### src/rtl/mem_access_ctrl_pkg.sv
// Shared memory-stage types: LC-3b memory op encoding plus op-class helpers.
package mem_access_ctrl_pkg;

  typedef enum logic [2:0] {
    MOP_NONE = 3'd0,
    MOP_LDR  = 3'd1,
    MOP_STR  = 3'd2,
    MOP_LDB  = 3'd3,
    MOP_STB  = 3'd4,
    MOP_LDI  = 3'd5,
    MOP_STI  = 3'd6
  } lc3b_mem_op;

  function automatic logic is_load_op(input lc3b_mem_op op);
    return (op == MOP_LDR) || (op == MOP_LDB) || (op == MOP_LDI);
  endfunction

  function automatic logic is_store_op(input lc3b_mem_op op);
    return (op == MOP_STR) || (op == MOP_STB) || (op == MOP_STI);
  endfunction

  function automatic logic is_indirect_op(input lc3b_mem_op op);
    return (op == MOP_LDI) || (op == MOP_STI);
  endfunction

endpackage

### src/rtl/mem_access_ctrl_if.sv
// Execute-side request/response and data-memory port of the memory stage.
// slave = the memory-stage controller, master = its environment (execute + dmem).
interface mem_access_ctrl_if;
  import mem_access_ctrl_pkg::*;

  logic        valid_in;
  lc3b_mem_op  mem_op;
  logic [15:0] address;
  logic [15:0] store_data;
  logic [15:0] dmem_rdata;
  logic        dmem_resp;
  logic        dmem_read;
  logic        dmem_write;
  logic [15:0] dmem_address;
  logic [15:0] dmem_wdata;
  logic [1:0]  dmem_byte_en;
  logic        mem_stall;
  logic [15:0] load_data;
  logic        done;
  logic        timeout_err;

  modport slave (
    input  valid_in, mem_op, address, store_data, dmem_rdata, dmem_resp,
    output dmem_read, dmem_write, dmem_address, dmem_wdata, dmem_byte_en,
           mem_stall, load_data, done, timeout_err
  );

  modport master (
    output valid_in, mem_op, address, store_data, dmem_rdata, dmem_resp,
    input  dmem_read, dmem_write, dmem_address, dmem_wdata, dmem_byte_en,
           mem_stall, load_data, done, timeout_err
  );

endinterface

### src/rtl/mem_access_ctrl_align.sv
// Byte-lane steering: LDB lane select + sign extend, STB replication, lane enables.
// Latency: purely combinational.
// Backpressure: none; follows the latched op/address.
module mem_access_ctrl_align
  import mem_access_ctrl_pkg::*;
(
  input  lc3b_mem_op  op,
  input  logic        addr_lsb,
  input  logic [15:0] rdata,
  input  logic [15:0] store_data,
  output logic [15:0] load_val,
  output logic [15:0] wdata,
  output logic [1:0]  byte_en
);

  logic       is_byte;
  logic [7:0] lane;

  always_comb begin
    is_byte  = (op == MOP_LDB) || (op == MOP_STB);
    lane     = addr_lsb ? rdata[15:8] : rdata[7:0];
    load_val = is_byte ? {{8{lane[7]}}, lane} : rdata;
    // Memory picks the lane via byte_en, so the byte goes out on both halves.
    wdata    = is_byte ? {2{store_data[7:0]}} : store_data;
    byte_en  = is_byte ? (addr_lsb ? 2'b10 : 2'b01) : 2'b11;
  end

endmodule

### src/rtl/mem_access_ctrl.sv
// Memory-stage controller: runs dmem handshake (with LDI/STI pointer fetch) for execute.
// Latency: 1 cycle accept + 1 cycle per dmem access minimum, done on the following cycle.
// Backpressure: mem_stall held from accept until done; requests held until dmem_resp/watchdog.
module mem_access_ctrl
  import mem_access_ctrl_pkg::*;
#(
  parameter int TIMEOUT = 256
) (
  input logic             clk,
  input logic             rst_n,
  mem_access_ctrl_if.slave bus
);

  localparam logic [1:0] IDLE   = 2'd0;
  localparam logic [1:0] IND    = 2'd1;
  localparam logic [1:0] ACCESS = 2'd2;
  localparam logic [1:0] DONE_S = 2'd3;

  localparam int WD_W = (TIMEOUT > 0) ? $clog2(TIMEOUT + 1) : 1;

  logic [1:0]      state;
  lc3b_mem_op      op_q;
  logic [15:0]     addr_q;
  logic [15:0]     sd_q;
  logic [WD_W-1:0] wd_cnt;
  logic [15:0]     load_data_q;
  logic            tmo_q;

  logic            start;
  logic            in_ind;
  logic            in_acc;
  logic            wd_expire;
  logic [15:0]     load_val;
  logic [15:0]     wdata_al;
  logic [1:0]      byte_en_al;

  mem_access_ctrl_align u_align (
    .op         (op_q),
    .addr_lsb   (addr_q[0]),
    .rdata      (bus.dmem_rdata),
    .store_data (sd_q),
    .load_val   (load_val),
    .wdata      (wdata_al),
    .byte_en    (byte_en_al)
  );

  assign start     = (state == IDLE) && bus.valid_in && (bus.mem_op != MOP_NONE);
  assign in_ind    = (state == IND);
  assign in_acc    = (state == ACCESS);
  assign wd_expire = (TIMEOUT > 0) && (wd_cnt == WD_W'(TIMEOUT - 1));

  // Request fields come only from latched state, so they stay stable until resp.
  assign bus.dmem_read    = in_ind || (in_acc && is_load_op(op_q));
  assign bus.dmem_write   = in_acc && is_store_op(op_q);
  assign bus.dmem_address = (in_ind || in_acc) ? {addr_q[15:1], 1'b0} : 16'h0000;
  assign bus.dmem_wdata   = bus.dmem_write ? wdata_al : 16'h0000;
  assign bus.dmem_byte_en = in_ind ? 2'b11 : (in_acc ? byte_en_al : 2'b00);
  assign bus.mem_stall    = start || in_ind || in_acc;
  assign bus.load_data    = load_data_q;
  assign bus.done         = (state == DONE_S);
  assign bus.timeout_err  = (state == DONE_S) && tmo_q;

  always_ff @(posedge clk) begin
    if (!rst_n) begin
      state       <= IDLE;
      op_q        <= MOP_NONE;
      addr_q      <= 16'h0000;
      sd_q        <= 16'h0000;
      wd_cnt      <= '0;
      load_data_q <= 16'h0000;
      tmo_q       <= 1'b0;
    end else begin
      case (state)
        IDLE: begin
          if (start) begin
            op_q   <= bus.mem_op;
            addr_q <= bus.address;
            sd_q   <= bus.store_data;
            wd_cnt <= '0;
            tmo_q  <= 1'b0;
            state  <= is_indirect_op(bus.mem_op) ? IND : ACCESS;
          end
        end
        IND: begin
          if (bus.dmem_resp) begin
            addr_q <= bus.dmem_rdata;
            wd_cnt <= '0;
            state  <= ACCESS;
          end else if (wd_expire) begin
            tmo_q       <= 1'b1;
            load_data_q <= 16'h0000;
            state       <= DONE_S;
          end else begin
            wd_cnt <= wd_cnt + WD_W'(1);
          end
        end
        ACCESS: begin
          if (bus.dmem_resp) begin
            load_data_q <= is_load_op(op_q) ? load_val : 16'h0000;
            state       <= DONE_S;
          end else if (wd_expire) begin
            tmo_q       <= 1'b1;
            load_data_q <= 16'h0000;
            state       <= DONE_S;
          end else begin
            wd_cnt <= wd_cnt + WD_W'(1);
          end
        end
        default: begin
          // Same instruction is still presented here; it must not restart.
          tmo_q <= 1'b0;
          state <= IDLE;
        end
      endcase
    end
  end

endmodule

### src/flat_wrapper.sv
// flat-port wrapper written by rule: the top's interface ports become plain ports
module mem_access_ctrl_flat import mem_access_ctrl_pkg::*;
#(
  parameter int TIMEOUT = 256
)
  (clk, rst_n, bus_valid_in, bus_mem_op, bus_address, bus_store_data, bus_dmem_rdata, bus_dmem_resp, bus_dmem_read, bus_dmem_write, bus_dmem_address, bus_dmem_wdata, bus_dmem_byte_en, bus_mem_stall, bus_load_data, bus_done, bus_timeout_err);
  mem_access_ctrl_if bus_i ();
  input logic clk;
  input logic rst_n;
  input wire logic [$bits(bus_i.valid_in)-1:0] bus_valid_in;
  input wire logic [$bits(bus_i.mem_op)-1:0] bus_mem_op;
  input wire logic [$bits(bus_i.address)-1:0] bus_address;
  input wire logic [$bits(bus_i.store_data)-1:0] bus_store_data;
  input wire logic [$bits(bus_i.dmem_rdata)-1:0] bus_dmem_rdata;
  input wire logic [$bits(bus_i.dmem_resp)-1:0] bus_dmem_resp;
  output wire logic [$bits(bus_i.dmem_read)-1:0] bus_dmem_read;
  output wire logic [$bits(bus_i.dmem_write)-1:0] bus_dmem_write;
  output wire logic [$bits(bus_i.dmem_address)-1:0] bus_dmem_address;
  output wire logic [$bits(bus_i.dmem_wdata)-1:0] bus_dmem_wdata;
  output wire logic [$bits(bus_i.dmem_byte_en)-1:0] bus_dmem_byte_en;
  output wire logic [$bits(bus_i.mem_stall)-1:0] bus_mem_stall;
  output wire logic [$bits(bus_i.load_data)-1:0] bus_load_data;
  output wire logic [$bits(bus_i.done)-1:0] bus_done;
  output wire logic [$bits(bus_i.timeout_err)-1:0] bus_timeout_err;
  assign bus_i.valid_in = bus_valid_in;
  assign bus_i.mem_op = bus_mem_op;
  assign bus_i.address = bus_address;
  assign bus_i.store_data = bus_store_data;
  assign bus_i.dmem_rdata = bus_dmem_rdata;
  assign bus_i.dmem_resp = bus_dmem_resp;
  assign bus_dmem_read = bus_i.dmem_read;
  assign bus_dmem_write = bus_i.dmem_write;
  assign bus_dmem_address = bus_i.dmem_address;
  assign bus_dmem_wdata = bus_i.dmem_wdata;
  assign bus_dmem_byte_en = bus_i.dmem_byte_en;
  assign bus_mem_stall = bus_i.mem_stall;
  assign bus_load_data = bus_i.load_data;
  assign bus_done = bus_i.done;
  assign bus_timeout_err = bus_i.timeout_err;
  mem_access_ctrl #(.TIMEOUT(TIMEOUT)) u_core (.clk(clk), .rst_n(rst_n), .bus(bus_i));
endmodule
### config.mk
export PLATFORM = ihp-sg13g2
export DESIGN_NAME = mem_access_ctrl_flat
export DESIGN_NICKNAME = d
export VERILOG_FILES = /design/src/rtl/mem_access_ctrl_pkg.sv /design/src/rtl/mem_access_ctrl_if.sv /design/src/rtl/mem_access_ctrl_align.sv /design/src/rtl/mem_access_ctrl.sv /design/src/flat_wrapper.sv
export SDC_FILE = /design/constraint.sdc
export NUM_CORES = 1
export LEC_CHECK = 0
export BUFFER_PORTS_ARGS = -buffer_cell sg13g2_buf_2
export CORE_MARGIN = 24
export CORE_UTILIZATION = 55
export CTS_CLUSTER_SIZE = 7
export DETAILED_ROUTE_END_ITERATION = 10
export MAX_ROUTING_LAYER = Metal4
export PLACE_DENSITY = 0.82
export SYNTH_ARGS = -nofsm -noshare
export SYNTH_HDL_FRONTEND = slang
export SYNTH_HIERARCHICAL = 1
export SYNTH_SLANG_ARGS = --single-unit
### constraint.sdc
create_clock -name clk -period 1.77 [get_ports clk]
set_input_delay 0.2655 -clock clk [delete_from_list [all_inputs] [get_ports clk]]
set_output_delay 0.2655 -clock clk [all_outputs]
set_load 0.01 [all_outputs]
==> results of run 1 <==
==> layout by cell type (no fill, tap or decap), drive strengths merged, types with 4 or more instances in the layout <==
| master | instances |
|---|---|
| buf | 175 |
| dfrbpq | 63 |
| tiehi | 63 |
| mux2 | 58 |
| and2 | 54 |
| o21ai | 33 |
| nand2 | 31 |
| a21oi | 26 |
| a221oi | 23 |
| nor3 | 22 |
| nand4 | 19 |
| nor2 | 10 |
| inv | 8 |
| nand3 | 7 |
| a21o | 4 |
| or2 | 4 |
| nor2b | 4 |
| nand2b | 4 |
==> through the flow <==
step	hold WS (ns)	util	instances	total power, mW	area [um2]
detailed placement	0.281	0.678	603	2.58	8500
global placement	0.278	0.678	603	2.57	8500
global route	0.139	0.712	624	3.79	8920
finish	0.152	0.712	624	3.65	8920
floorplan	0.264	-	495	2.44	7670
CTS	0.139	0.710	621	3.66	8890
==> timing repair <==
action | 4_1_cts | 5_1_grt
resized for setup | 1 | 0
endpoints found under the setup margin | 4 | 1
hold endpoints to repair | 0 | 0
setup buffers | 0 | 3
==> per-layer routing <==
metal   vias to the layer above  track usage  routed length [um]  share of wire
Metal3                      116        0.134                7310           0.43
Metal2                     1715        0.230                9040           0.53
Metal4                        0     0.000515                 592          0.035
Metal5                        -            -                   0              0
Metal1                     1915            -                   -              -
==> worst min-delay path by stage <==
stage / start / cells past startpoint / endpoint / slack (ns)
after global routing: bus_mem_op[2] / 3 / u_core/op_q[2] / 0.14
final: bus_mem_op[2] / 3 / u_core/op_q[2] / 0.15
after floorplan: u_core/tmo_q / 2 / u_core/tmo_q / 0.26
after global placement: u_core/bus.load_data[13] / 2 / u_core/bus.load_data[13] / 0.28
after detailed placement: u_core/bus.load_data[4] / 2 / u_core/bus.load_data[4] / 0.28
after CTS: bus_mem_op[2] / 3 / u_core/op_q[2] / 0.14
==> state kept, by name, summed over array words and instances, names as in the netlist <==
register and count:
u_core/state 2, u_core/bus.load_data 16, u_core/wd_cnt 9, u_core/tmo_q 1, u_core/addr_q 16, u_core/op_q 3, u_core/sd_q 16
==> layout make-up <==
type	count	share of cell area
Clock buffer	17	0.0440
Tie cell	64	0.0521
Inverter	7	0.00427
Clock inverter	1	0.000611
Multi-Input combinational cell	314	0.401
Sequential cell	63	0.346
Timing Repair Buffer	158	0.152
==> power breakdown <==
| part | internal (mW) | switching [mW] |
|---|---|---|
| registers | 2.03 | 0.0379 |
| clock network | 0.681 | 0.393 |
| logic | 0.238 | 0.274 |
==> cells in the mapped netlist (all sizes together) (7+ instances only) <==
cell type / number / area share
a21oi: 26 / 0.033
a221oi: 23 / 0.046
and2: 54 / 0.068
buf: 47 / 0.071
dfrbpq: 63 / 0.43
inv: 7 / 0.0053
mux2: 58 / 0.15
nand2: 31 / 0.031
nand3: 7 / 0.0088
nand4: 19 / 0.029
nor2: 10 / 0.011
nor3: 22 / 0.030
o21ai: 33 / 0.041
==> kinds of logic after synthesis <==
logic type / after synthesis / share of synthesized area
simple gates: 166 / 0.213
compound gates: 88 / 0.130
flops: 63 / 0.427
mux: 58 / 0.147
buf+inv: 54 / 0.0761
xor+xnor: 2 / 0.00402
other cells: 2 / 0.00201
==> worst max-delay path: stages (launching register included) <==
cell,delay [ns]
dfrbpq_1,0.24
and2_1,0.10
a22oi_1,0.26
buf_1,0.22
a21o_1,0.15
buf_2,0.09
==> impl_metrics.py, run 1 <==
metrics = {
    "timing": {
        "period_share": 0.939,
        "rsz0062_at_grt": "no",
        "skew_ns": 0.00373,
        "worst_slew_margin_rel": 0.854,
        "worstMarginPinSlew_ns": 0.367,
        "fanout_violations": 1,
        "fin_crit_ns": 1.66,
        "setup_viol": 0,
        "final.setup.worst_slack_ns": 0.107,
        "fmax_mhz": 601,
        "tns_ns": 0,
        "drv_slew": 0,
        "hold_violations": 0,
    },
    "die": {
        "num_rows": 29,
        "dieHeight_um": 163,
        "dieArea_um2": 26400,
        "nWellTaps": 0,
        "die_x_um": 163,
        "coreArea_um2": 12500,
        "initial_core_util": 0.577,
        "ioPinCount": 110,
    },
    "placement": {
        "dp_hpwl_mm": 14.0,
        "gp_routability_congestion": 0.724,
        "pre_cts_ws_ns": 0.331,
        "port_buffers": 108,
    },
    "clock_tree": {
        "clk_path_buf_depth": 2,
        "cts_root_buf": "buf_4",
        "clk_pin_slew_ns": 0.03,
        "cts_inserted_buffers": 17,
        "cts_tree": "done",
        "clock_latency_ns": 0.33,
        "ctsHoldBuffers": 0,
        "numClockSinks": 63,
        "cts.htree.levels": 4,
    },
    "synth": {
        "yosysSeqAreaShare": 0.427,
        "synth_warnings": 5,
        "syn_avg_cell_area_um2": 16.7,
        "ys_types": 37,
        "synth_ff_type": "dfrbpq_1",
        "netlist_area_um2": 7220,
        "syn_inst": 433,
        "synth-seq-cells": 63,
    },
    "critical_path": {
        "cp-start-kind": "flop",
        "crit_fanout": 8,
        "r2r-start": "u_core/state[0]",
        "r2r_setup_slack_ns": 0.37,
        "r2r-end": "u_core/addr_q[14]",
        "setup.worst_path.start": "u_core/op_q[2]",
        "cp.required_ns": 1.50,
        "critical_path_class": "flop to output port",
        "rr_worst_depth": 6,
        "arrival_ns": 1.40,
        "crit_end": "bus_dmem_byte_en[0]",
        "end_kind": "output port",
    },
    "power_and_ir_drop": {
        "power_density_nw_per_um2": 409,
        "vdd_drop_max_uv": 6640,
        "p_leak_nw": 277,
    },
    "detailed_routing": {
        "post-route-drc-count": 0,
        "finalWirelength_mm": 17.0,
        "routedWlPerCell_um": 27.2,
        "vias": 3746,
        "vias_per_cell": 6.00,
        "final_antenna_net_count": 0,
        "drtIter0Drc": 372,
        "drtPass1Iterations": 5,
    },
    "grt": {
        "grt_use_total": 0.122,
        "grt_max_degree": 17,
        "antenna_found_initial": 0,
        "grt_pass1_vias": 3784,
        "grt_pass1_wl_mm": 26.1,
        "overflow": 0,
    },
    "min_path": {
        "hold_path_class": "input port to flop",
    },
    "layout": {
        "multi_input_area_um2": 3580,
        "fillers": 613,
        "n_antenna_cell": 0,
        "final_nets": 680,
        "seq_area_um2": 3090,
        "drive_gt1_frac": 0.226,
        "syn_to_final_growth_pct": 23.4,
    },
    "status": {
        "status": "finished with violations",
        "violations": "max-fanout violations",
    },
    "flow_run": {
        "cap_violations": 0,
    },
}
Power figures use the tool's default switching activity.
==> inputs of run 2 (changes only) <==
CTS_BUF_LIST = sg13g2_buf_2   (was default)
==> run 2 against run 1 <==
- the run still ends with max-fanout violations unresolved
- fmax increased by 3.6%
- non-clock buffer count increased by 4
- sequential power about the same
- first-iteration DRC count decreased by 10%
- count of clock-buffer cells in the layout unchanged
- total power decreased by 16%
- register-to-register slack about the same
- cell count increased by 0.64%
- hold slack improved by 0.0072 ns
- sequential cell count unchanged
- largest power group unchanged
==> impl_metrics.py, run 2 (synthesized netlist as in run 1, its figures left out) <==
metrics = {
    "clock_tree": {
        "cts.htree.levels": 4,
        "cts_inserted_buffers": 17,
        "ctsHoldBuffers": 0,
        "cts_root_buf": "buf_2",
        "clock_latency_ns": 0.32,
        "cts_tree": "done",
        "clk_pin_slew_ns": 0.06,
        "numClockSinks": 63,
        "clk_path_buf_depth": 2,
    },
    "timing": {
        "drv_slew": 0,
        "worstMarginPinSlew_ns": 0.366,
        "fmax_mhz": 623,
        "skew_ns": 0.0122,
        "fanout_violations": 1,
        "worst_slew_margin_rel": 0.854,
        "rsz0062_at_grt": "no",
        "fin_crit_ns": 1.60,
        "setup_viol": 0,
        "final.setup.worst_slack_ns": 0.165,
        "period_share": 0.907,
        "tns_ns": 0,
        "hold_violations": 0,
    },
    "detailed_routing": {
        "final_antenna_net_count": 0,
        "wl_metal3_mm": 7.23,
        "drtPass1Iterations": 5,
        "vias": 3752,
        "metal4_length_um": 863,
        "post-route-drc-count": 0,
        "vias_per_cell": 5.97,
        "routedWlPerCell_um": 26.8,
        "route.layer.metal2.wl_mm": 8.76,
        "drtIter0Drc": 333,
        "finalWirelength_mm": 16.9,
    },
    "critical_path": {
        "crit_fanout": 8,
        "cp-start-kind": "flop",
        "critical_path_class": "flop to output port",
        "arrival_ns": 1.34,
        "cp.required_ns": 1.50,
        "end_kind": "output port",
    },
    "power_and_ir_drop": {
        "power.internal_mw": 2.44,
        "vdd_drop_max_uv": 6650,
        "p_sw_mw": 0.625,
        "report.power.total_mw": 3.07,
        "swShare": 0.204,
        "power_density_nw_per_um2": 353,
        "comb_power_share": 0.168,
        "clockPowerShare": 0.163,
        "p_leak_nw": 280,
        "seqPwrFrac": 0.669,
    },
    "layout": {
        "multi_input_area_um2": 3580,
        "n_antenna_cell": 0,
        "final_cells": 628,
        "syn_to_final_growth_pct": 20.5,
        "drive_gt1_frac": 0.226,
        "design_area_um2": 8710,
        "final_common_cell": "buf_2",
        "seq_area_um2": 3090,
        "most-common-layout-cells": "128 x buf_2, 63 x dfrbpq_1, 63 x tiehi",
        "final_nets": 684,
        "fillers": 635,
    },
    "placement": {
        "port_buffers": 108,
        "dp_cells": 603,
        "gp_routability_congestion": 0.724,
        "dp_hpwl_mm": 14.0,
        "place_area_um2": 8500,
        "pre_cts_ws_ns": 0.331,
    },
    "grt": {
        "grt_use_total": 0.121,
        "grt_max_degree": 17,
        "grt_pass1_wl_mm": 25.8,
        "grt_pass1_vias": 3748,
        "antenna_found_initial": 0,
        "overflow": 0,
    },
    "die": {
        "initial_core_util": 0.577,
        "dieHeight_um": 163,
        "ioPinCount": 110,
        "dieArea_um2": 26400,
        "num_rows": 29,
        "nWellTaps": 0,
        "die_x_um": 163,
        "coreArea_um2": 12500,
    },
    "status": {
        "violations": "max-fanout violations",
        "status": "finished with violations",
    },
    "flow_run": {
        "cap_violations": 0,
    },
    "min_path": {
        "hold_path_class": "input port to flop",
    },
}
==> run 2: changes by cell type in the layout (fill, tap and decap cells not counted), sizes merged <==
| cell | delta |
|---|---|
| buf | +4 |
==> run 2: final timing paths <==
kind	startpoint	end	slack [ns]	cells after the start
setup / recovery	u_core/state[0]	bus_dmem_wdata[6]	0.17	5
hold / removal	bus_mem_op[2]	u_core/op_q[2]	0.16	3
setup reg to reg	u_core/state[0]	u_core/addr_q[14]	0.36	6
hold reg to reg	u_core/addr_q[8]	u_core/addr_q[8]	0.30	2
==> run 2: stage by stage <==
step / hold WS [ns] / utilization
global route: 0.112 / 0.695
CTS: 0.141 / 0.691
global placement: 0.278 / 0.678
finish: 0.159 / 0.695
floorplan: 0.264 / -
detailed placement: 0.281 / 0.678
==> run 2: worst max-delay path: stages, from the launching register on <==
cell,delay [ns]
dfrbpq_1,0.23
nand2b_2,0.17
nor3_2,0.21
buf_1,0.20
and2_1,0.12
buf_2,0.08
==> run 2: cell type report <==
type                    instances  share of cell area
inverters                       7             0.00437
repair buffers                162               0.159
flip-flops and latches         63               0.354
multi-input cells             314               0.411
tie cells                      64              0.0533
clock buffers                  17              0.0177
clock inverters                 1            0.000625
==> run 2: metal layers <==
metal,track usage,share of wire
Metal2,0.225,0.52
Metal5,-,0
Metal4,0.00172,0.051
Metal3,0.133,0.43
==> run 2: repair_timing <==
action                     4_1_cts  5_1_grt
resized for setup                0        1
setup buffers                    0        7
setup endpoints to repair        0       11
==> run 2: power groups by stage <==
stage               Clock [mW]  Sequential (mW)  Combinational (mW)
floorplan                    0             2.07               0.376
global placement             0             2.08               0.488
detailed placement           0             2.08               0.500
CTS                      0.512             2.05               0.502
global route             0.576             2.06               0.566
finish                   0.501             2.05               0.516
==> inputs of run 3 (changes only) <==
RECOVER_POWER = 50   (was default)
==> run 3 against run 2 <==
- largest cell class unchanged
- the flow still finishes with violations (max-fanout violations)
- critical path depth did not move
- count of clock-buffer cells in the layout did not move
- setup slack improved by 0.026 ns
- highest routed layer unchanged
- sequential share of layout area rose by 0.23 points
- hold slack got worse by 0.00055 ns
- first-iteration DRC count rose by 9.3%
- clock power barely moved
- non-clock buffer count did not move
- utilization fell by 0.45 points
- critical endpoint unchanged
==> impl_metrics.py, run 3 (synthesized netlist as in run 1, its figures left out) <==
metrics = {
    "status": {
        "status": "finished with violations",
        "violations": "max-fanout violations",
    },
    "grt": {
        "overflow": 0,
        "grt_pass1_wl_mm": 25.8,
        "grt_max_degree": 17,
        "metal4_usage": 0.00172,
        "grt_use_total": 0.121,
        "grt_util_metal3": 0.133,
        "metal2_usage": 0.225,
        "antenna_found_initial": 0,
        "top_usage_layer": "Metal2",
        "grt_pass1_vias": 3748,
    },
    "clock_tree": {
        "clk_path_buf_depth": 2,
        "clock_latency_ns": 0.32,
        "cts.htree.levels": 4,
        "clk_pin_slew_ns": 0.06,
        "numClockSinks": 63,
        "cts_tree": "done",
        "ctsHoldBuffers": 0,
        "cts_inserted_buffers": 17,
        "cts_root_buf": "buf_2",
    },
    "detailed_routing": {
        "routedWlPerCell_um": 26.9,
        "final_antenna_net_count": 0,
        "vias_per_cell": 5.96,
        "finalWirelength_mm": 16.9,
        "vias": 3744,
        "metal4_length_um": 781,
        "wl_metal3_mm": 7.32,
        "drtPass1Iterations": 5,
        "post-route-drc-count": 0,
        "drtIter0Drc": 364,
        "route.layer.metal2.wl_mm": 8.77,
    },
    "placement": {
        "gp_routability_congestion": 0.724,
        "dp_hpwl_mm": 14.0,
        "dp_cells": 603,
        "port_buffers": 108,
    },
    "layout": {
        "drive_gt1_frac": 0.191,
        "most-common-layout-cells": "109 x buf_2, 69 x buf_1, 63 x dfrbpq_1, 63 x tiehi, 53 x and2_1",
        "n_antenna_cell": 0,
        "final_common_cell": "buf_2",
        "seq_area_um2": 3090,
        "final_util": 0.691,
        "final_nets": 684,
        "multi_input_area_um2": 3550,
        "syn_to_final_growth_pct": 19.8,
        "final_cells": 628,
        "fillers": 647,
    },
    "power_and_ir_drop": {
        "swShare": 0.204,
        "comb_power_share": 0.168,
        "seqPwrFrac": 0.669,
        "clockPowerShare": 0.163,
        "p_leak_nw": 280,
        "power_density_nw_per_um2": 355,
        "vdd_drop_max_uv": 6650,
        "report.power.total_mw": 3.07,
        "p_sw_mw": 0.625,
        "power.internal_mw": 2.44,
    },
    "critical_path": {
        "critPathMaxStageDelay_ns": 0.23,
        "critical_path_class": "flop to output port",
        "cp_top_family": "simple AND/OR/NAND/NOR gates",
        "critPathBufInv": 2,
        "path_cells": "nand2b_2 -> nor3_2 -> buf_1 -> and2_1 -> buf_2",
        "crit_fanout": 8,
        "crit_slowest_cell": "dfrbpq_1",
        "cp.required_ns": 1.50,
        "arrival_ns": 1.31,
        "cp-start-kind": "flop",
        "end_kind": "output port",
    },
    "flow_run": {
        "cap_violations": 0,
    },
    "timing": {
        "rsz0062_at_grt": "no",
        "skew_ns": 0.0120,
        "fmax_mhz": 634,
        "setup_viol": 0,
        "tns_ns": 0,
        "worstMarginPinSlew_ns": 0.599,
        "fin_crit_ns": 1.58,
        "hold_violations": 0,
        "fanout_violations": 1,
        "drv_slew": 0,
        "worst_slew_margin_rel": 0.761,
        "period_share": 0.892,
    },
    "die": {
        "dieArea_um2": 26400,
        "die_x_um": 163,
        "dieHeight_um": 163,
        "nWellTaps": 0,
        "initial_core_util": 0.577,
        "num_rows": 29,
        "coreArea_um2": 12500,
        "ioPinCount": 110,
    },
    "min_path": {
        "hold_path_class": "input port to flop",
    },
}
[run 3: changes by cell type in the layout (fill, tap and decap cells not counted)]
cell    before  now
buf_1       50   69
buf_2      128  109
nor2_1       9   10
nor2_2       1    0
nor3_1      20   21
nor3_2       2    1
nor4_1       2    3
nor4_2       1    0
[run 3: cell type report]
cell class                 instances  area share
multi-input combinational        314       0.411
sequential                        63       0.357
timing repair buffer             162       0.156
tie                               64      0.0537
clock buffer                      17      0.0178
inverter                           7     0.00440
clock inverter                     1    0.000629
[run 3: through the flow]
stage	setup slack [ns]	hold WS, ns	cell area, um2
floorplan	0.570	0.264	7670
global placement	0.408	0.278	8500
detailed placement	0.331	0.281	8500
CTS	0.0101	0.141	8650
global route	0.0386	0.112	8650
finish	0.192	0.158	8650
[run 3: timing repair]
action,CTS,global route
setup endpoints to repair,0,11
setup buffers,0,7
gates resized for setup,0,1
[run 3: worst paths after layout]
path	end	cells after the start	slack, ns	from
min reg2reg	u_core/bus.load_data[1]	2	0.30	u_core/bus.load_data[1]
max	bus_dmem_wdata[6]	5	0.19	u_core/state[0]
max reg2reg	u_core/bus.load_data[10]	6	0.24	u_core/state[0]
min	u_core/state[0]	3	0.16	bus_mem_op[2]
[run 3: power by group through the flow]
stage	clock network, mW	logic [mW]	registers, mW
CTS	0.512	0.502	2.05
global route	0.576	0.564	2.06
global placement	0	0.488	2.08
floorplan	0	0.376	2.07
detailed placement	0	0.500	2.08
finish	0.501	0.514	2.05
[run 3: worst reg2reg max path, stage delays in order, from the launching register on]
cell and delay [ns]:
dfrbpq_1 0.23, nand2b_2 0.16, nor4_1 0.36, buf_1 0.25, buf_1 0.16, a221oi_1 0.10
nor3_1 0.13
[run 3: routing by layer]
layer	up-vias	share of wire
Metal1	1919	-
Metal2	1693	0.52
Metal5	-	0
Metal4	0	0.046
Metal3	132	0.43
